File: config.mk
export PLATFORM = ihp-sg13g2
export DESIGN_NAME = des_key_sched_ctrl
export DESIGN_NICKNAME = d
export VERILOG_FILES = /design/src/rtl/des_key_sched_ctrl.sv
export SDC_FILE = /design/constraint.sdc
export NUM_CORES = 1
export LEC_CHECK = 0
export ABC_AREA = 1
export BUFFER_PORTS_ARGS = -buffer_cell sg13g2_buf_2
export CORE_ASPECT_RATIO = 1.2
export CORE_MARGIN = 24
export CORE_UTILIZATION = 55
export DETAILED_ROUTE_END_ITERATION = 16
export PLACE_DENSITY = 0.79
export SLEW_MARGIN = 30
export SYNTH_ARGS = -nofsm -noshare
export SYNTH_HDL_FRONTEND = slang
export SYNTH_SLANG_ARGS = --single-unit
File: constraint.sdc
create_clock -name clk -period 1.7 [get_ports clk]
set_input_delay 0.17 -clock clk [delete_from_list [all_inputs] [get_ports clk]]
set_output_delay 0.17 -clock clk [all_outputs]
set_load 0.05 [all_outputs]
File: src/rtl/des_key_sched_ctrl.sv
// des_key_sched_ctrl: iterative DES key schedule, one PC-2 subkey per handshake in encrypt or decrypt order
module des_key_sched_ctrl #(
  parameter bit PARITY_CHECK = 1'b1
) (
  input  logic        clk,
  input  logic        rst_n,
  input  logic        start,
  input  logic        decrypt,
  input  logic [63:0] key,
  input  logic        abort,
  input  logic        sk_ready,
  output logic        sk_valid,
  output logic [47:0] sk,
  output logic [3:0]  sk_round,
  output logic        busy,
  output logic        done,
  output logic        key_err
);
  typedef enum logic [1:0] {IDLE, RUN, DONE} state_t;
  localparam int PC1 [56] = '{
    57, 49, 41, 33, 25, 17,  9,  1, 58, 50, 42, 34, 26, 18,
    10,  2, 59, 51, 43, 35, 27, 19, 11,  3, 60, 52, 44, 36,
    63, 55, 47, 39, 31, 23, 15,  7, 62, 54, 46, 38, 30, 22,
    14,  6, 61, 53, 45, 37, 29, 21, 13,  5, 28, 20, 12,  4};
  localparam int PC2 [48] = '{
    14, 17, 11, 24,  1,  5,  3, 28, 15,  6, 21, 10,
    23, 19, 12,  4, 26,  8, 16,  7, 27, 20, 13,  2,
    41, 52, 31, 37, 47, 55, 30, 40, 51, 45, 33, 48,
    44, 49, 39, 56, 34, 53, 46, 42, 50, 36, 29, 32};
  function automatic logic [55:0] pc1(input logic [63:0] k);
    logic [55:0] r;
    for (int i = 0; i < 56; i++) r[55-i] = k[64-PC1[i]];
    return r;
  endfunction
  function automatic logic [47:0] pc2(input logic [55:0] cd);
    logic [47:0] r;
    for (int i = 0; i < 48; i++) r[47-i] = cd[56-PC2[i]];
    return r;
  endfunction
  function automatic logic odd_par(input logic [63:0] k);
    logic ok;
    ok = 1'b1;
    for (int i = 0; i < 8; i++) ok = ok & (^k[8*i +: 8]);
    return ok;
  endfunction
  function automatic logic [27:0] rot(input logic [27:0] x, input logic left, input logic one);
    return left ? (one ? {x[26:0], x[27]} : {x[25:0], x[27:26]})
                : (one ? {x[0], x[27:1]} : {x[1:0], x[27:2]});
  endfunction
  state_t      state;
  logic [27:0] c, d;
  logic [3:0]  cnt, nxt;
  logic        dec, sh1, par_ok;
  logic [55:0] p;
  assign p = pc1(key);
  assign nxt = cnt + 4'd1;
  // single-bit shifts fall on the same steps in both directions
  assign sh1 = (nxt == 4'd1) || (nxt == 4'd8) || (nxt == 4'd15);
  assign par_ok = !PARITY_CHECK || odd_par(key);
  assign sk_valid = (state == RUN);
  assign busy = (state == RUN);
  assign done = (state == DONE);
  assign sk = pc2({c, d});
  assign sk_round = dec ? 4'd15 - cnt : cnt;
  always_ff @(posedge clk or negedge rst_n) begin
    if (!rst_n) begin
      state <= IDLE;
      c <= '0;
      d <= '0;
      cnt <= '0;
      dec <= 1'b0;
      key_err <= 1'b0;
    end else begin
      key_err <= 1'b0;
      if (abort) state <= IDLE;
      else begin
        case (state)
          IDLE: if (start) begin
            if (par_ok) begin
              c <= decrypt ? p[55:28] : rot(p[55:28], 1'b1, 1'b1);
              d <= decrypt ? p[27:0] : rot(p[27:0], 1'b1, 1'b1);
              dec <= decrypt;
              cnt <= '0;
              state <= RUN;
            end else key_err <= 1'b1;
          end
          RUN: if (sk_ready) begin
            if (cnt == 4'd15) state <= DONE;
            else begin
              cnt <= nxt;
              c <= rot(c, !dec, sh1);
              d <= rot(d, !dec, sh1);
            end
          end
          default: state <= IDLE;
        endcase
      end
    end
  end
endmodule
File: ihp-sg13g2_excerpts/config.mk
# Some lines of ihp-sg13g2/config.mk
# A value set with ?= is a default, which the design's own settings replace.
export DONT_USE_CELLS += \
sg13g2_lgcp_1 \
sg13g2_sighold \
sg13g2_slgcp_1 \
sg13g2_dfrbp_2
export MIN_ROUTING_LAYER    ?= Metal2
export MAX_ROUTING_LAYER    ?= Metal5
File: ihp-sg13g2_excerpts/tech.lef
# Some lines of ihp-sg13g2/lef/sg13g2_tech.lef
LAYER Metal2
  TYPE ROUTING ;
  DIRECTION VERTICAL ;
  PITCH 0.48 ;
  WIDTH 0.20 ;
END Metal2
LAYER Metal3
  TYPE ROUTING ;
  DIRECTION HORIZONTAL ;
  PITCH 0.42 ;
  WIDTH 0.20 ;
END Metal3
LAYER Metal4
  TYPE ROUTING ;
  DIRECTION VERTICAL ;
  PITCH 0.48 ;
  WIDTH 0.20 ;
END Metal4
LAYER Metal5
  TYPE ROUTING ;
  DIRECTION HORIZONTAL ;
  PITCH 0.42 ;
  WIDTH 0.20 ;
END Metal5
# Some lines of ihp-sg13g2/lef/sg13g2_stdcell.lef
SITE CoreSite
  CLASS CORE ;
  SIZE 0.48 BY 3.78 ;
END CoreSite
File: ihp-sg13g2_excerpts/setRC.tcl
# Some lines of ihp-sg13g2/setRC.tcl
# kohm/um and pF/um, for estimates until the routed wires are extracted.
set_layer_rc -layer Metal2 -resistance 2.53519E-03 -capacitance 1.69121E-04
set_layer_rc -layer Metal3 -resistance 1.54329E-03 -capacitance 1.82832E-04
set_layer_rc -layer Metal4 -resistance 6.31424E-04 -capacitance 1.66454E-04
set_layer_rc -layer Metal5 -resistance 6.84051E-04 -capacitance 8.57431E-05
set_wire_rc -signal -resistance 2.07259E-03 -capacitance 1.73072E-04
set_wire_rc -clock -resistance 2.48603E-03 -capacitance 1.44812E-04
File: ihp-sg13g2_excerpts/cells.lib
/* An excerpt, not the whole library; the values are those that the flow read. Cells: for some kinds
   of gate, the type with the most total area after synthesis of the first run. It also covers part
   of the worst setup path after layout of the first run. Some of that path's arcs have their delay
   table, with only the index points near the path's slews and loads. Where several tables fit an
   arc's edges, the slowest sets its delay; tables that set no delay on this path are left out.
   Other cells, attributes and tables are omitted. */
/* ihp-sg13g2/lib/sg13g2_stdcell_typ_1p20V_25C.lib */
library (sg13g2_stdcell_typ_1p20V_25C) {
  delay_model : table_lookup;
  capacitive_load_unit (1,pf);
  leakage_power_unit : "1pW";
  time_unit : "1ns";
  voltage_unit : "1V";
  input_threshold_pct_fall : 50;
  input_threshold_pct_rise : 50;
  nom_temperature : 25;
  nom_voltage : 1.2;
  output_threshold_pct_fall : 50;
  output_threshold_pct_rise : 50;
  slew_lower_threshold_pct_fall : 20;
  slew_lower_threshold_pct_rise : 20;
  slew_upper_threshold_pct_fall : 80;
  slew_upper_threshold_pct_rise : 80;
  operating_conditions (sg13g2_stdcell_typ_1p20V_25C) {
    process : 1;
    temperature : 25;
    voltage : 1.2;
  }
  lu_table_template (TIMING_DELAY_7x7ds1) {
    variable_1 : input_net_transition;
    variable_2 : total_output_net_capacitance;
  }
  cell (sg13g2_buf_1) {
    area : 7.2576;
    pin (X) {
      direction : "output";
      function : "A";
      timing () {
        related_pin : "A";
        timing_sense : positive_unate;
        timing_type : combinational;
        cell_rise (TIMING_DELAY_7x7ds1) {
          index_1 ("0.0966, 0.174, 0.3294");
          index_2 ("0.039, 0.0648, 0.108");
          values ( \
            "0.192875, 0.26469, 0.385024", \
            "0.214343, 0.286279, 0.406452", \
            "0.246186, 0.317797, 0.437829" \
          );
        }
      }
    }
    pin (A) {
      direction : "input";
      capacitance : 0.00226339;
    }
  }
  cell (sg13g2_buf_2) {
    area : 9.072;
    pin (X) {
      direction : "output";
      function : "A";
      timing () {
        related_pin : "A";
        timing_sense : positive_unate;
        timing_type : combinational;
        cell_rise (TIMING_DELAY_7x7ds1) {
          index_1 ("0.0186, 0.0966");
          index_2 ("0.001, 0.0468, 0.078");
          values ( \
            "0.0560683, 0.126202, 0.169967", \
            "0.0935084, 0.164723, 0.20844" \
          );
        }
      }
    }
    pin (A) {
      direction : "input";
      capacitance : 0.00261926;
    }
  }
  cell (sg13g2_dfrbpq_1) {
    area : 48.9888;
    cell_leakage_power : 510.516;
    pin (Q) {
      direction : "output";
      function : "IQ";
      timing () {
        related_pin : "CLK";
        timing_sense : non_unate;
        timing_type : rising_edge;
        cell_rise (TIMING_DELAY_7x7ds1) {
          index_1 ("0.0186, 0.0966, 0.174");
          index_2 ("0.0234, 0.039");
          values ( \
            "0.221556, 0.264872", \
            "0.259702, 0.303134", \
            "0.28525, 0.328671" \
          );
        }
      }
    }
    pin (CLK) {
      direction : "input";
      capacitance : 0.00276968;
    }
    pin (D) {
      direction : "input";
      capacitance : 0.00141962;
    }
    pin (RESET_B) {
      direction : "input";
      capacitance : 0.00508666;
    }
    ff (IQ,IQN) {
      clear : "RESET_B'";
      clocked_on : "CLK";
      next_state : "D";
    }
  }
  cell (sg13g2_nand2_1) {
    area : 7.2576;
    cell_leakage_power : 81.2456;
    pin (Y) {
      direction : "output";
      function : "!(A*B)";
    }
    pin (A) {
      direction : "input";
      capacitance : 0.00288593;
    }
    pin (B) {
      direction : "input";
      capacitance : 0.00297812;
    }
  }
  cell (sg13g2_o21ai_1) {
    area : 9.072;
    cell_leakage_power : 126.64;
    pin (Y) {
      direction : "output";
      function : "!((A1+A2)*B1)";
    }
    pin (A1) {
      direction : "input";
      capacitance : 0.00337155;
    }
    pin (A2) {
      direction : "input";
      capacitance : 0.0033406;
    }
    pin (B1) {
      direction : "input";
      capacitance : 0.00320963;
    }
  }
  cell (sg13g2_xor2_1) {
    area : 14.5152;
    pin (X) {
      direction : "output";
      function : "(A^B)";
      timing () {
        related_pin : "B";
        timing_sense : positive_unate;
        timing_type : combinational;
        when : "!A";
        cell_rise (TIMING_DELAY_7x7ds1) {
          index_1 ("0.0966, 0.174");
          index_2 ("0.001, 0.0234, 0.039");
          values ( \
            "0.106176, 0.236836, 0.326459", \
            "0.127468, 0.258204, 0.347816" \
          );
        }
      }
    }
    pin (A) {
      direction : "input";
      capacitance : 0.00574527;
    }
    pin (B) {
      direction : "input";
      capacitance : 0.00513561;
    }
  }
}
# Yosys cells after proc, flatten, opt, wreduce, memory -nomap -nowiden
# Index checks and enable logic that the tools add are counted.
[totals] reg_bits=64 input_bits=70 output_inout_bits=56 word_cells=79
[classes] add_sub_neg=2 eq_ne=14 muxes=34 n_bitwise=8 reduce_logical=15
[ops] op="$mux W28" n=16
[ops] op="$pmux W28 S2" n=2
[ops] op="$reduce_xor A8 Y1" n=8
[ops] op="$mux W4" n=5
[ops] op="$eq A4 B4 Y1 const B" n=3
[ops] op="$mux W2" n=5
[ops] op="$ne A3 B3 Y1 const B" n=3
[ops] op="$ne A2 B2 Y1 const B" n=4
[ops] op="$pmux W4 S2" n=1
[ops] op="$reduce_and A4 Y1" n=2
[ops] op="$and A1 B1 Y1" n=7
[ops] op="$reduce_and A6 Y1" n=1
[ops] op="$add A4 B1 Y4 const B" n=1
[ops] op="$eq A4 B1 Y1 const B" n=1
[ops] op="$mux W1" n=4
[ops] op="$pmux W2 S2" n=1
[ops] op="$sub A4 B4 Y4 const A" n=1
[ops] op="$ne A3 B2 Y1 const B" n=1
[ops] op="$eq A2 B1 Y1 const B" n=1
[ops] op="$eq A2 B2 Y1 const B" n=1
[ops] op="$logic_not A2 Y1" n=1
[ops] op="$logic_or A1 B1 Y1" n=2
[ops] op="$reduce_bool A2 Y1" n=1
[ops] op="$not A1 Y1" n=1

# Longest topological paths before layout
# Gate-level depths: netlist of the first run.
[logic_depth] word_depth=12 ltp_mapped=15

# Worst setup path before layout of the first run
# No wires, ideal clock.
[synth_timing] path_type="flip-flop to output port" from="register state[0]" to="output port sk_valid" arrival_ns=1.118 required_ns=1.530 slack_ns=0.412 stages_incl_launch_ff=7 cell_sequence="dfrbpq_1 inv_1 nor2_1 buf_1 buf_1 buf_1 buf_1"
[synth_via] elab_chain_cells=1
[synth_rtl] element="from (decl)" line_no="50" rtl="state_t state;"
[synth_rtl] element="from (signal assigned)" line_no="67" rtl="state <= IDLE;"
[synth_rtl] element="from (signal assigned)" line_no="75" rtl="if (abort) state <= IDLE;"
[synth_rtl] element="from (signal assigned)" line_no="84" rtl="state <= RUN;"
[synth_rtl] element="$eq A2 B1 Y1"
[synth_rtl] element="to (decl)" line_no="12" rtl="output logic sk_valid,"
# Every way passes these cells.

# Worst setup path in the final report of the first run
[layout_timing] from="register dec" to="output port sk_round[2]"
[layout_via] elab_chain_cells=1
[layout_rtl] element="from (decl)" line_no="53" rtl="logic dec, sh1, par_ok;"
[layout_rtl] element="from (signal assigned)" line_no="82" rtl="dec <= decrypt;"
[layout_rtl] element="$mux W4" line_no="64" rtl="assign sk_round = dec ? 4'd15 - cnt : cnt;"
[layout_rtl] element="to (decl)" line_no="14" rtl="output logic [3:0] sk_round,"
# Every way passes these cells.

# Use of the excerpt's cells after synthesis of the first run
[synth_cell_usage] cell="dfrbpq_1" n=64 total_area_um2=3135.3
[synth_cell_usage] cell="nand2_1" n=181 total_area_um2=1313.6
[synth_cell_usage] cell="o21ai_1" n=80 total_area_um2=725.8
[synth_cell_usage] cell="buf_1" n=85 total_area_um2=616.9
[synth_cell_usage] cell="xor2_1" n=21 total_area_um2=304.8
[synth_cell_usage] cell="buf_2" n=3 total_area_um2=27.2
[synth_cell_usage] cell="other types (19)" n=452 total_area_um2=5111.4
[synth_cell_usage] cell="total" n=886 total_area_um2=11235.0

# Worst setup path after layout of the first run, arc by arc
# With extracted wires. A load is pins plus wire; the timer also models wire resistance, so a delay can differ from the table's value at that load.
[layout_path_start] path_type="flip-flop to output port" launch_clk_at_ns=0.2990
[layout_arcs] cell="dfrbpq_1" pins="CLK->Q" edge_in_out="rise->rise" input_wire_delay_ns=0.0000 input_slew_ns=0.0258 load_pF=0.0386 cell_delay_ns=0.2666 t_out_ns=0.5656
[layout_arcs] cell="buf_1" pins="A->X" edge_in_out="rise->rise" input_wire_delay_ns=0.0001 input_slew_ns=0.1614 load_pF=0.0431 cell_delay_ns=0.2216 t_out_ns=0.7874
[layout_arcs] cell="buf_1" pins="A->X" edge_in_out="rise->rise" input_wire_delay_ns=0.0015 input_slew_ns=0.1811 load_pF=0.0407 cell_delay_ns=0.2201 t_out_ns=1.0090
[layout_arcs] cell="xor2_1" pins="B->X" edge_in_out="rise->rise" input_wire_delay_ns=0.0009 input_slew_ns=0.1715 load_pF=0.0059 cell_delay_ns=0.1553 t_out_ns=1.1652
[layout_arcs] cell="buf_2" pins="A->X" edge_in_out="rise->rise" input_wire_delay_ns=0.0001 input_slew_ns=0.0806 load_pF=0.0539 cell_delay_ns=0.1661 t_out_ns=1.3314
[layout_capture] arrival_ns=1.3324 required_ns=1.5300 slack_ns=0.1976

==> results of run 1 <==
==> worst max-delay path, cell delays in order (launching register included) <==
cell,delay (ns)
dfrbpq_1,0.27
buf_1,0.22
buf_1,0.22
xor2_1,0.16
buf_2,0.17
==> registers in the layout, summed over array words and instances, names as in the netlist <==
signal	count
dec	1
c	28
state	2
key_err	1
d	28
cnt	4
==> power by group <==
group | total [uW] | internal, uW | switching (uW)
sequential | 2430 | 2290 | 132
combinational | 1250 | 467 | 778
clock | 1960 | 1410 | 557
==> layout by cell type (no fill, tap or decap), types with 5 or more instances in the layout <==
cell type,synthesis,final
xnor2_1,44,44
a21oi_1,40,40
o21ai_1,80,80
buf_2,3,138
buf_1,85,93
xor2_1,21,21
buf_16,14,16
mux2_1,16,16
inv_1,35,35
buf_4,7,5
dfrbpq_1,64,64
nor2_1,15,15
nand3_1,128,128
a22oi_1,42,42
nand2_1,181,181
and2_1,57,57
nand2_2,35,35
buf_8,5,6
==> per-layer routing <==
layer / vias up / GRT usage / share of wire
Metal5: - / 0 / 0.00074
Metal4: 4 / 0.00574 / 0.063
Metal3: 299 / 0.160 / 0.44
Metal2: 2931 / 0.259 / 0.50
Metal1: 3236 / - / -
==> kinds of logic (layout without fill, tap and decap cells) <==
group	count (synthesis)	count (layout)	synth area share
and+or+nand+nor	428	428	0.321
AOI/OAI and AO/OA	164	164	0.140
buffers and inverters	149	294	0.150
xor gates and xnor gates	65	65	0.0840
DFF	64	64	0.279
muxes	16	16	0.0258
==> final cells by class <==
| class | instances | area (um2) | area share |
|---|---|---|---|
| Multi-Input combinational cell | 673 | 6410 | 0.508 |
| Sequential cell | 64 | 3140 | 0.248 |
| Timing Repair Buffer | 242 | 2130 | 0.169 |
| Clock buffer | 17 | 749 | 0.0594 |
| Inverter | 35 | 191 | 0.0151 |
==> worst paths after layout <==
check,slack [ns],from,to
min,0.18,key[4],c[3]
max,0.20,dec,sk_round[2]
max reg2reg,0.21,cnt[0],d[6]
min reg2reg,0.31,c[19],c[19]
min in group asynchronous,0.27,rst_n,d[26]
max in group asynchronous,1.11,rst_n,cnt[3]
==> metrics by stage <==
stage | cells | hold slack (ns) | utilization | instance area (um2) | total power [uW]
floorplan | 886 | 0.229 | - | 11200 | 3320
global placement | 1013 | 0.292 | 0.603 | 11900 | 3660
detailed placement | 1013 | 0.295 | 0.603 | 11900 | 3680
CTS | 1031 | 0.157 | 0.642 | 12600 | 5650
global route | 1031 | 0.160 | 0.642 | 12600 | 5840
finish | 1031 | 0.184 | 0.642 | 12600 | 5630
==> repair_timing <==
item                       CTS  global route
setup buffers                0             0
hold endpoints to repair     1             0
hold buffers                 1             0
setup endpoints to repair    0             0
==> impl_metrics.sql, run 1 <==
INSERT INTO impl_metrics (metric_group, metric, value, unit) VALUES
('run_status', 'outcome', 'finished, violations left', ''),
('run_status', 'failed_checks', 'fanout limit', ''),
('worst_setup_path', 'r2r_cell_count', '12', ''),
('power_and_ir_drop', 'leakage_power', '0.508', 'uW'),
('global_routing', 'global_route_wire_length_before_repair', '42.5', 'mm'),
('floorplan', 'fp.dieArea', '0.0365', 'mm2'),
('clock_tree', 'cts_inserted_buffers', '17', ''),
('logic_synthesis', 'syn-num-nets', '956', ''),
('timing', 'max_frequency', '666', 'MHz'),
('detailed_routing', 'postRouteWirelength', '28.2', 'mm'),
('logic_synthesis', 'synth_top_area_frac', '0.279', ''),
('detailed_routing', 'route.vias.total', '6470', ''),
('clock_tree', 'tritoncts', 'built', ''),
('logic_synthesis', 'syn-cell-area', '0.0112', 'mm2'),
('clock_tree', 'root_buffer', 'buf_8', ''),
('detailed_routing', 'iter_0_drt_violations', '592', ''),
('detailed_routing', 'wl_metal4', '1.78', 'mm'),
('detailed_routing', 'length_of_the_first_detailed_routing_pass_in_iterations', '4', ''),
('worst_setup_path', 'crit_fanout', '8', ''),
('placement', 'place_worst_setup_slack', '0.0649', 'ns'),
('detailed_routing', 'post_drt_via_cell_ratio', '6.28', ''),
('floorplan', 'die-height', '205', 'um'),
('timing', 'slew_headroom', '0.908', ''),
('clock_tree', 'worstSkewPairLatency', '0.30', 'ns'),
('timing', 'finalMaxSlewViolations', '0', ''),
('logic_synthesis', 'most_common_library_cells_after_synthesis', '181 x nand2_1, 128 x nand3_1, 85 x buf_1, 80 x o21ai_1, 64 x dfrbpq_1', ''),
('global_routing', 'grt_overflow', '0', ''),
('detailed_routing', 'detail_route.wirelength.metal2', '14.0', 'mm'),
('run', 'max_cap_viol_count', '0', ''),
('detailed_routing', 'drc', '0', ''),
('floorplan', 'core.rowCount', '40', ''),
('logic_synthesis', 'synth.yosys.warnings', '1', ''),
('global_routing', 'initial_antenna_violation_count', '0', ''),
('floorplan', 'boundaryPins', '126', ''),
('floorplan', 'die_width', '178', 'um'),
('power_and_ir_drop', 'power.density_cell_area', '446', 'mW/mm2'),
('min_path', 'holdPathStages', '5', ''),
('clock_tree', 'clock_path_buffers', '2', ''),
('logic_synthesis', 'synth_top_area_cell', 'dfrbpq_1', ''),
('worst_setup_path', 'setup.worst_path.class', 'reg -> out', ''),
('logic_synthesis', 'syn_area_per_cell', '12.7', 'um2'),
('logic_synthesis', 'synth_area_leaders', 'dfrbpq_1 28%, nand2_1 12%, nand3_1 10%', ''),
('timing', 'fin_crit_sh', '0.884', ''),
('logic_synthesis', 'synth.yosys.seq_area_share', '0.279', ''),
('timing', 'timing.setup.tns', '0', 'ns'),
('final_layout', 'post_layout_nets', '1103', ''),
('logic_synthesis', 'ys_types', '25', ''),
('placement', 'finalWeightedCongestion', '0.576', ''),
('final_layout', 'area_growth_syn_to_layout', '12.3', '%'),
('detailed_routing', 'detailroute.wirelength.metal3', '12.4', 'mm'),
('clock_tree', 'clock_tree.htree_level_count', '4', ''),
('timing', 'skew', '0.00894', 'ns'),
('worst_setup_path', 'worst_setup_path_end_kind', 'output pin', ''),
('placement', 'total_half_perimeter_wirelength_after_legalization_and_detailed_placement', '23.5', 'mm'),
('floorplan', 'initial_core_util', '0.571', ''),
('timing', 'timing.final.setup_violations', '0', ''),
('timing', 'hold_viol_final', '0', ''),
('global_routing', 'vias_in_the_first_global_route', '6230', ''),
('timing', 'max_slew.worst_pin.slew', '0.231', 'ns'),
('global_routing', 'grt_util_all_layers', '0.104', ''),
('timing', 'postLayoutSetupSlackWorst', '0.198', 'ns'),
('logic_synthesis', 'post_synth_inst_count', '886', ''),
('worst_setup_path', 'arrival_worst_endpoint', '1.33', 'ns'),
('floorplan', 'core-area', '0.0197', 'mm2'),
('timing', 'number_of_max_fanout_violations_in_the_final_report', '1', ''),
('final_layout', 'drive_gt1_frac', '0.199', ''),
('clock_tree', 'post_cts.resized_instances', '0', ''),
('final_layout', 'layout.filler_cells', '1095', ''),
('floorplan', 'n_tap_cell', '0', ''),
('global_routing', 'grt_start_max_net_pins', '17', ''),
('logic_synthesis', 'flops_latches_synth', '64', '');
Power figures use the tool's default switching activity.
==> run 2, diff against run 1 <==
--- a/config.mk
+++ b/config.mk
@@ -5,7 +5,6 @@
 export SDC_FILE = /design/constraint.sdc
 export NUM_CORES = 1
 export LEC_CHECK = 0
-export ABC_AREA = 1
 export BUFFER_PORTS_ARGS = -buffer_cell sg13g2_buf_2
 export CORE_ASPECT_RATIO = 1.2
 export CORE_MARGIN = 24
==> constraint.sdc (replaced) <==
create_clock -name clk -period 1.9 [get_ports clk]
set_input_delay 0.19 -clock clk [delete_from_list [all_inputs] [get_ports clk]]
set_output_delay 0.19 -clock clk [all_outputs]
set_load 0.05 [all_outputs]
==> impl_metrics.sql, run 2 <==
INSERT INTO impl_metrics (metric_group, metric, value, unit) VALUES
('run_status', 'outcome', 'finished, violations left', ''),
('run_status', 'failed_checks', 'fanout limit', ''),
('clock_tree', 'clock_path_buffers', '2', ''),
('final_layout', 'footprint_of_the_multi_input_gates', '0.00633', 'mm2'),
('final_layout', 'number_of_standard_cells_in_the_final_layout_excluding_fillers', '732', ''),
('global_routing', 'grt_util_all_layers', '0.0976', ''),
('final_layout', 'drive_gt1_frac', '0.223', ''),
('min_path', 'timing.hold.worst.start', 'abort', ''),
('clock_tree', 'tritoncts', 'built', ''),
('detailed_routing', 'routedWlPerCell', '33.9', 'um'),
('detailed_routing', 'postRouteAntennaNets', '0', ''),
('final_layout', 'layout.cells.most_common', 'buf_2', ''),
('detailed_routing', 'iter_0_drt_violations', '381', ''),
('worst_setup_path', 'critical_path.n_buffers_inverters', '3', ''),
('floorplan', 'die_width', '174', 'um'),
('placement', 'total_half_perimeter_wirelength_after_legalization_and_detailed_placement', '20.3', 'mm'),
('final_layout', 'layout.filler_cells', '902', ''),
('logic_synthesis', 'syn_area_per_cell', '17.5', 'um2'),
('worst_setup_path', 'critical_path.startpoint', 'state[0]', ''),
('logic_synthesis', 'most_common_library_cells_after_synthesis', '113 x a21oi_1, 81 x buf_1, 64 x dfrbpq_1, 64 x nor2_1, 58 x nor2b_1', ''),
('worst_setup_path', 'worst_setup_path_end_kind', 'flop', ''),
('timing', 'fin_crit_sh', '0.841', ''),
('worst_setup_path', 'critPathLaunchType', 'flop', ''),
('placement', 'placed_cell_area', '0.0113', 'mm2'),
('worst_setup_path', 'crit_path_cell_trace', 'nand2b_1 -> inv_2 -> nand3b_1 -> nor2_2 -> a21o_2 -> buf_8 -> buf_1 -> mux2_1', ''),
('detailed_routing', 'wl_metal4', '1.06', 'mm'),
('clock_tree', 'cts_hold_buf', '0', ''),
('floorplan', 'die-height', '200', 'um'),
('floorplan', 'core.rowCount', '39', ''),
('detailed_routing', 'drc', '0', ''),
('global_routing', 'initial_antenna_violation_count', '0', ''),
('floorplan', 'initial_core_util', '0.567', ''),
('final_layout', 'top_library_cells_by_usage_in_the_layout_fill_and_taps_aside', '138 x buf_2, 113 x a21oi_1, 70 x buf_1, 64 x nor2_1, 64 x dfrbpq_1', ''),
('logic_synthesis', 'flops_latches_synth', '64', ''),
('final_layout', 'largest_registers', 'c x28, d x28, cnt x4', ''),
('clock_tree', 'number_of_clock_sinks', '64', ''),
('worst_setup_path', 'regToRegSetupSlack', '0.30', 'ns'),
('clock_tree', 'worstSkewPairLatency', '0.30', 'ns'),
('worst_setup_path', 'setup.worst_path.class', 'reg -> reg', ''),
('global_routing', 'grt_overflow', '0', ''),
('worst_setup_path', 'cpMaxStageDelayCell', 'dfrbpq_1', ''),
('clock_tree', 'clk_pin_slew_worst_paths', '0.03', 'ns'),
('global_routing', 'grt_start_max_net_pins', '17', ''),
('floorplan', 'core-area', '0.0186', 'mm2'),
('timing', 'slew_headroom', '0.884', ''),
('final_layout', 'final-seq-area', '0.00314', 'mm2'),
('clock_tree', 'root_buffer', 'buf_8', ''),
('detailed_routing', 'postRouteWirelength', '24.8', 'mm'),
('logic_synthesis', 'ys_types', '28', ''),
('global_routing', 'vias_in_the_first_global_route', '5140', ''),
('detailed_routing', 'detail_route.wirelength.metal2', '12.7', 'mm'),
('logic_synthesis', 'synth_top_area_frac', '0.297', ''),
('timing', 'finalMaxSlewViolations', '0', ''),
('timing', 'number_of_max_fanout_violations_in_the_final_report', '1', ''),
('detailed_routing', 'length_of_the_first_detailed_routing_pass_in_iterations', '5', ''),
('worst_setup_path', 'arrival_worst_endpoint', '1.77', 'ns'),
('worst_setup_path', 'cpPeakStageDelay', '0.23', 'ns'),
('worst_setup_path', 'crit_fanout', '8', ''),
('final_layout', 'area_growth_syn_to_layout', '14.3', '%'),
('timing', 'postLayoutSetupSlackWorst', '0.303', 'ns'),
('logic_synthesis', 'post_synth_inst_count', '602', ''),
('final_layout', 'final_area', '0.0121', 'mm2'),
('floorplan', 'boundaryPins', '126', ''),
('placement', 'finalWeightedCongestion', '0.573', ''),
('power_and_ir_drop', 'power.density_cell_area', '567', 'mW/mm2'),
('logic_synthesis', 'synth_top_area_cell', 'dfrbpq_1', ''),
('final_layout', 'post_layout_nets', '804', ''),
('detailed_routing', 'route.vias.total', '4984', ''),
('worst_setup_path', 'timing.critical_path.required', '2.07', 'ns'),
('timing', 'timing.setup.tns', '0', 'ns'),
('timing', 'hold_viol_final', '0', ''),
('floorplan', 'fp.dieArea', '0.0349', 'mm2'),
('timing', 'layout_min_cycle_time', '1.60', 'ns'),
('final_layout', 'count_of_inserted_antenna_diode_cells', '0', ''),
('run', 'max_cap_viol_count', '0', ''),
('worst_setup_path', 'crit-reg2reg-launch', 'state[0]', ''),
('timing', 'max_slew.worst_pin.slew', '0.290', 'ns'),
('min_path', 'hold_wc_path_type', 'in -> reg', ''),
('logic_synthesis', 'synth.yosys.warnings', '1', ''),
('timing', 'grt_setup_unrepaired', 'no', ''),
('logic_synthesis', 'synth.yosys.seq_area_share', '0.297', ''),
('detailed_routing', 'detailroute.wirelength.metal3', '11.1', 'mm'),
('timing', 'timing.final.setup_violations', '0', ''),
('floorplan', 'n_tap_cell', '0', ''),
('clock_tree', 'cts_post_setup_buffers_inserted', '0', ''),
('timing', 'hold_slack', '0.0533', 'ns'),
('power_and_ir_drop', 'leakage_power', '0.494', 'uW'),
('placement', 'place_worst_setup_slack', '0.131', 'ns'),
('clock_tree', 'cts_inserted_buffers', '17', ''),
('power_and_ir_drop', 'ir_drop', '0.0107', 'V'),
('timing', 'skew', '0.00380', 'ns'),
('logic_synthesis', 'synth_area_leaders', 'dfrbpq_1 30%, mux4_1 20%, mux2_1 9.8%', ''),
('logic_synthesis', 'postSynth.topFlopCell', 'dfrbpq_1', ''),
('logic_synthesis', 'syn-cell-area', '0.0106', 'mm2'),
('placement', 'numPortBuffers', '125', ''),
('timing', 'max_frequency', '626', 'MHz'),
('logic_synthesis', 'post-synth-top-count-cell', 'a21oi_1', ''),
('placement', 'post-place-cells', '715', ''),
('clock_tree', 'clock_tree.htree_level_count', '4', ''),
('clock_tree', 'post_cts.resized_instances', '0', ''),
('worst_setup_path', 'worst_path_dominant_cell_family', 'simple AND/OR/NAND/NOR gates', ''),
('detailed_routing', 'post_drt_via_cell_ratio', '6.81', ''),
('global_routing', 'global_route_wire_length_before_repair', '38.1', 'mm'),
('logic_synthesis', 'syn-num-nets', '672', '');
-- run 2: cell types whose count changed after synthesis, moves of 35 or more --
cell     change
nand2_1    -178
nand3_1    -126
o21ai_1     -76
a21oi_1     +73
and2_1      -57
mux4_1      +56
nor2b_1     +56
nor2_1      +49
mux2_1      +41
a22oi_1     -40
nand2_2     -35
-- run 2: cell type report --
class	instances	share of cell area
timing repair buffer	211	0.151
multi-input combinational	434	0.524
clock buffer	17	0.0621
sequential	64	0.260
inverter	6	0.00286
-- run 2: worst reg2reg max path, stage delays in order (launching register included) --
cell and delay (ns):
dfrbpq_1 0.23, nand2b_1 0.21, inv_2 0.11, nand3b_1 0.18, nor2_2 0.15, a21o_2 0.13
buf_8 0.09, buf_1 0.17, mux2_1 0.21
-- run 2: path summary, 6_finish.rpt --
kind | to | cells past startpoint
setup / recovery | d[2] | 8
hold / removal | state[0] | 2
setup reg to reg | d[2] | 8
hold reg to reg | state[0] | 1
max in group asynchronous | d[10] | 3
min in group asynchronous | cnt[3] | 1
-- run 2: logic make-up (layout without fill, tap and decap cells) --
logic type,count (synthesis),after routing,share of synthesized area
and+or+nand+nor,139,139,0.110
AOI/OAI and AO/OA,121,121,0.105
muxes,113,113,0.300
buffers and inverters,104,234,0.104
DFF,64,64,0.297
xor gates and xnor gates,61,61,0.0839
-- run 2: metal layers --
layer | share of wire | vias up | global-route usage
Metal5 | 0.0010 | - | 0
Metal4 | 0.043 | 5 | 0.00272
Metal3 | 0.45 | 171 | 0.150
Metal2 | 0.51 | 2339 | 0.250
Metal1 | - | 2469 | -
-- run 2: per-stage QoR --
stage / power (uW) / util
global route: 7070 / 0.649
detailed placement: 5110 / 0.608
finish: 6850 / 0.649
CTS: 6860 / 0.649
floorplan: 4670 / -
global placement: 5060 / 0.608
-- run 2: power breakdown --
group / total [uW] / internal, uW / switching, uW
Combinational: 2770 / 1720 / 1050
Clock: 1740 / 1260 / 486
Sequential: 2340 / 2110 / 228
==> run 3, diff against run 2 <==
==> constraint.sdc (replaced) <==
create_clock -name clk -period 1.5 [get_ports clk]
set_input_delay 0.15 -clock clk [delete_from_list [all_inputs] [get_ports clk]]
set_output_delay 0.15 -clock clk [all_outputs]
set_load 0.05 [all_outputs]
==> impl_metrics.sql, run 3 (synthesis gave the netlist of run 2 again) <==
INSERT INTO impl_metrics (metric_group, metric, value, unit) VALUES
('floorplan', 'fp.dieArea', '0.0349', 'mm2'),
('worst_setup_path', 'worst_path_dominant_cell_family', 'XOR/XNOR gates', ''),
('worst_setup_path', 'crit_fanout', '8', ''),
('global_routing', 'grt_util_all_layers', '0.100', ''),
('clock_tree', 'clock_path_buffers', '2', ''),
('timing', 'layout_min_cycle_time', '1.47', 'ns'),
('timing', 'skew', '0.0247', 'ns'),
('detailed_routing', 'postRouteAntennaNets', '0', ''),
('detailed_routing', 'detailroute.wirelength.metal3', '11.2', 'mm'),
('final_layout', 'layout.filler_cells', '841', ''),
('floorplan', 'die-height', '200', 'um'),
('worst_setup_path', 'critical_path.most_common_cell', 'xnor2_1', ''),
('run_status', 'failed_checks', 'fanout limit', ''),
('power_and_ir_drop', 'power.share.combinational', '0.412', ''),
('global_routing', 'grt_start_max_net_pins', '17', ''),
('worst_setup_path', 'critical_path.n_buffers_inverters', '4', ''),
('clock_tree', 'cts_inserted_buffers', '17', ''),
('clock_tree', 'number_of_clock_sinks', '64', ''),
('timing', 'hold_viol_final', '0', ''),
('floorplan', 'n_tap_cell', '0', ''),
('worst_setup_path', 'regToRegEndpoint', 'c[24]', ''),
('placement', 'placed_cell_area', '0.0118', 'mm2'),
('placement', 'total_half_perimeter_wirelength_after_legalization_and_detailed_placement', '20.7', 'mm'),
('timing', 'max_slew.worst_pin.slew', '0.289', 'ns'),
('timing', 'slew_headroom', '0.885', ''),
('power_and_ir_drop', 'netSwitchingPower', '2270', 'uW'),
('floorplan', 'die_width', '174', 'um'),
('final_layout', 'drive_gt1_frac', '0.230', ''),
('detailed_routing', 'length_of_the_first_detailed_routing_pass_in_iterations', '5', ''),
('final_layout', 'count_of_inserted_antenna_diode_cells', '0', ''),
('clock_tree', 'clk_pin_slew_worst_paths', '0.03', 'ns'),
('final_layout', 'footprint_of_the_multi_input_gates', '0.00633', 'mm2'),
('worst_setup_path', 'r2r_cell_count', '9', ''),
('global_routing', 'groute.layer.metal4.usage', '0.00349', ''),
('power_and_ir_drop', 'p_int', '6530', 'uW'),
('detailed_routing', 'route.vias.total', '5132', ''),
('final_layout', 'final-seq-area', '0.00314', 'mm2'),
('min_path', 'hold_wc_path_type', 'in -> async', ''),
('timing', 'fin_crit_sh', '0.977', ''),
('detailed_routing', 'wl_metal4', '1.39', 'mm'),
('placement', 'numPortBuffers', '125', ''),
('power_and_ir_drop', 'total_power', '8800', 'uW'),
('detailed_routing', 'postRouteWirelength', '25.8', 'mm'),
('global_routing', 'initial_antenna_violation_count', '0', ''),
('final_layout', 'post_layout_nets', '824', ''),
('power_and_ir_drop', 'clockPowerShare', '0.252', ''),
('timing', 'grt_setup_unrepaired', 'no', ''),
('global_routing', 'grt.metal3_usage', '0.148', ''),
('placement', 'post-place-cells', '733', ''),
('detailed_routing', 'post_drt_via_cell_ratio', '6.82', ''),
('final_layout', 'layout.cells.most_common', 'buf_2', ''),
('timing', 'timing.final.setup_violations', '0', ''),
('timing', 'max_frequency', '682', 'MHz'),
('timing', 'finalMaxSlewViolations', '0', ''),
('power_and_ir_drop', 'leakage_power', '0.483', 'uW'),
('worst_setup_path', 'arrival_worst_endpoint', '1.65', 'ns'),
('placement', 'finalWeightedCongestion', '0.572', ''),
('detailed_routing', 'detail_route.wirelength.metal2', '13.2', 'mm'),
('detailed_routing', 'routedWlPerCell', '34.3', 'um'),
('timing', 'number_of_max_fanout_violations_in_the_final_report', '1', ''),
('global_routing', 'use_metal2', '0.264', ''),
('final_layout', 'top_library_cells_by_usage_in_the_layout_fill_and_taps_aside', '131 x buf_2, 113 x a21oi_1, 80 x buf_1, 64 x nor2_1, 63 x dfrbpq_1', ''),
('worst_setup_path', 'critPathLaunchType', 'input pin', ''),
('detailed_routing', 'iter_0_drt_violations', '524', ''),
('final_layout', 'number_of_standard_cells_in_the_final_layout_excluding_fillers', '752', ''),
('floorplan', 'boundaryPins', '126', ''),
('global_routing', 'grt.busiest_layer', 'Metal2', ''),
('worst_setup_path', 'crit-reg2reg-launch', 'state[0]', ''),
('final_layout', 'final_core_utilization', '0.673', ''),
('worst_setup_path', 'setup.worst_path.class', 'in -> reg', ''),
('worst_setup_path', 'regToRegSetupSlack', '0.08', 'ns'),
('global_routing', 'vias_in_the_first_global_route', '5173', ''),
('detailed_routing', 'drc', '0', ''),
('worst_setup_path', 'timing.critical_path.required', '1.69', 'ns'),
('floorplan', 'core-area', '0.0186', 'mm2'),
('final_layout', 'final_area', '0.0125', 'mm2'),
('floorplan', 'core.rowCount', '39', ''),
('run_status', 'outcome', 'finished, violations left', ''),
('floorplan', 'initial_core_util', '0.567', ''),
('run', 'max_cap_viol_count', '0', ''),
('clock_tree', 'root_buffer', 'buf_8', ''),
('worst_setup_path', 'cpMaxStageDelayCell', 'xnor2_1', ''),
('power_and_ir_drop', 'seq_power_share', '0.336', ''),
('worst_setup_path', 'worst_setup_path_end_kind', 'flop', ''),
('clock_tree', 'tritoncts', 'built', ''),
('worst_setup_path', 'crit_path_cell_trace', 'buf_2 -> xnor2_1 -> xnor2_1 -> xnor2_1 -> nand4_1 -> nor2_2 -> a21o_2 -> buf_1 -> buf_8 -> buf_16 -> mux2_1', ''),
('power_and_ir_drop', 'ir_drop', '0.0224', 'V'),
('clock_tree', 'clock_tree.htree_level_count', '4', ''),
('worst_setup_path', 'cpPeakStageDelay', '0.23', 'ns'),
('clock_tree', 'worstSkewPairLatency', '0.31', 'ns'),
('final_layout', 'area_growth_syn_to_layout', '18.7', '%'),
('power_and_ir_drop', 'power.density_cell_area', '702', 'mW/mm2'),
('global_routing', 'grt_overflow', '0', ''),
('power_and_ir_drop', 'sw_frac_of_total', '0.258', ''),
('timing', 'timing.setup.tns', '0', 'ns'),
('final_layout', 'largest_registers', 'c x28, d x28, cnt x4', ''),
('global_routing', 'global_route_wire_length_before_repair', '39.2', 'mm');
-- run 3: changes by cell type in the layout (fill, tap and decap cells not counted) --
cell           delta
dfrbpq_1          -1
buf_2             -7
buf_16            +4
buf_1            +10
buf_4             +3
dfrbpq_2          +1
buf_8             +9
dlygate4sd3_1     +1
-- run 3: layer usage --
metal   part of all wire  vias up
Metal4             0.054        3
Metal2              0.51     2397
Metal3              0.43      219
Metal5            0.0014        -
Metal1                 -     2513
-- run 3: power by group through the flow --
stage	logic, uW	registers, uW	clock network, uW
after floorplan	3090	2830	0
after global placement	3570	2960	0
after detailed placement	3610	2970	0
after CTS	3630	2960	2240
after global routing	3760	2990	2330
final	3630	2960	2220
-- run 3: worst reg2reg max path, stage by stage (launching register included) --
cell,delay (ns)
dfrbpq_1,0.22
nand2b_1,0.10
inv_2,0.08
nand3b_1,0.18
nor2_2,0.16
a21o_2,0.15
buf_1,0.10
buf_8,0.10
buf_16,0.08
mux2_1,0.16
-- run 3: what timing repair did --
| action | in CTS | in global routing |
|---|---|---|
| hold buffers | 1 | 0 |
| gates resized for setup | 0 | 3 |
| setup buffers | 0 | 1 |
| endpoints found under the hold margin | 1 | 0 |
| endpoints found under the setup margin | 0 | 10 |
-- run 3: area by class of cell --
type | count | area share
sequential | 64 | 0.250
clock buffer | 17 | 0.0598
multi-input combinational | 434 | 0.505
inverter | 6 | 0.00275
timing repair buffer | 231 | 0.182
-- run 3: stage by stage --
stage	hold slack, ns	setup slack, ns
after global placement	0.278	-0.101
final	0.0591	0.0345
after floorplan	0.211	0.206
after detailed placement	0.292	-0.204
after global routing	0.0615	0.00169
after CTS	0.0398	0.0585
-- run 3: worst max-delay path by stage --
stage	startpoint	to	slack (ns)	depth (start not counted)
6_report	key[31]	c[24]	0.03	11
5_1_grt	key[31]	cnt[3]	0.002	10
4_1_cts	cnt[0]	c[21]	0.06	8
3_5_place_dp	key[31]	cnt[3]	-0.20	10
3_3_place_gp	key[12]	cnt[3]	-0.10	10
2_1_floorplan	state[1]	c[4]	0.21	9
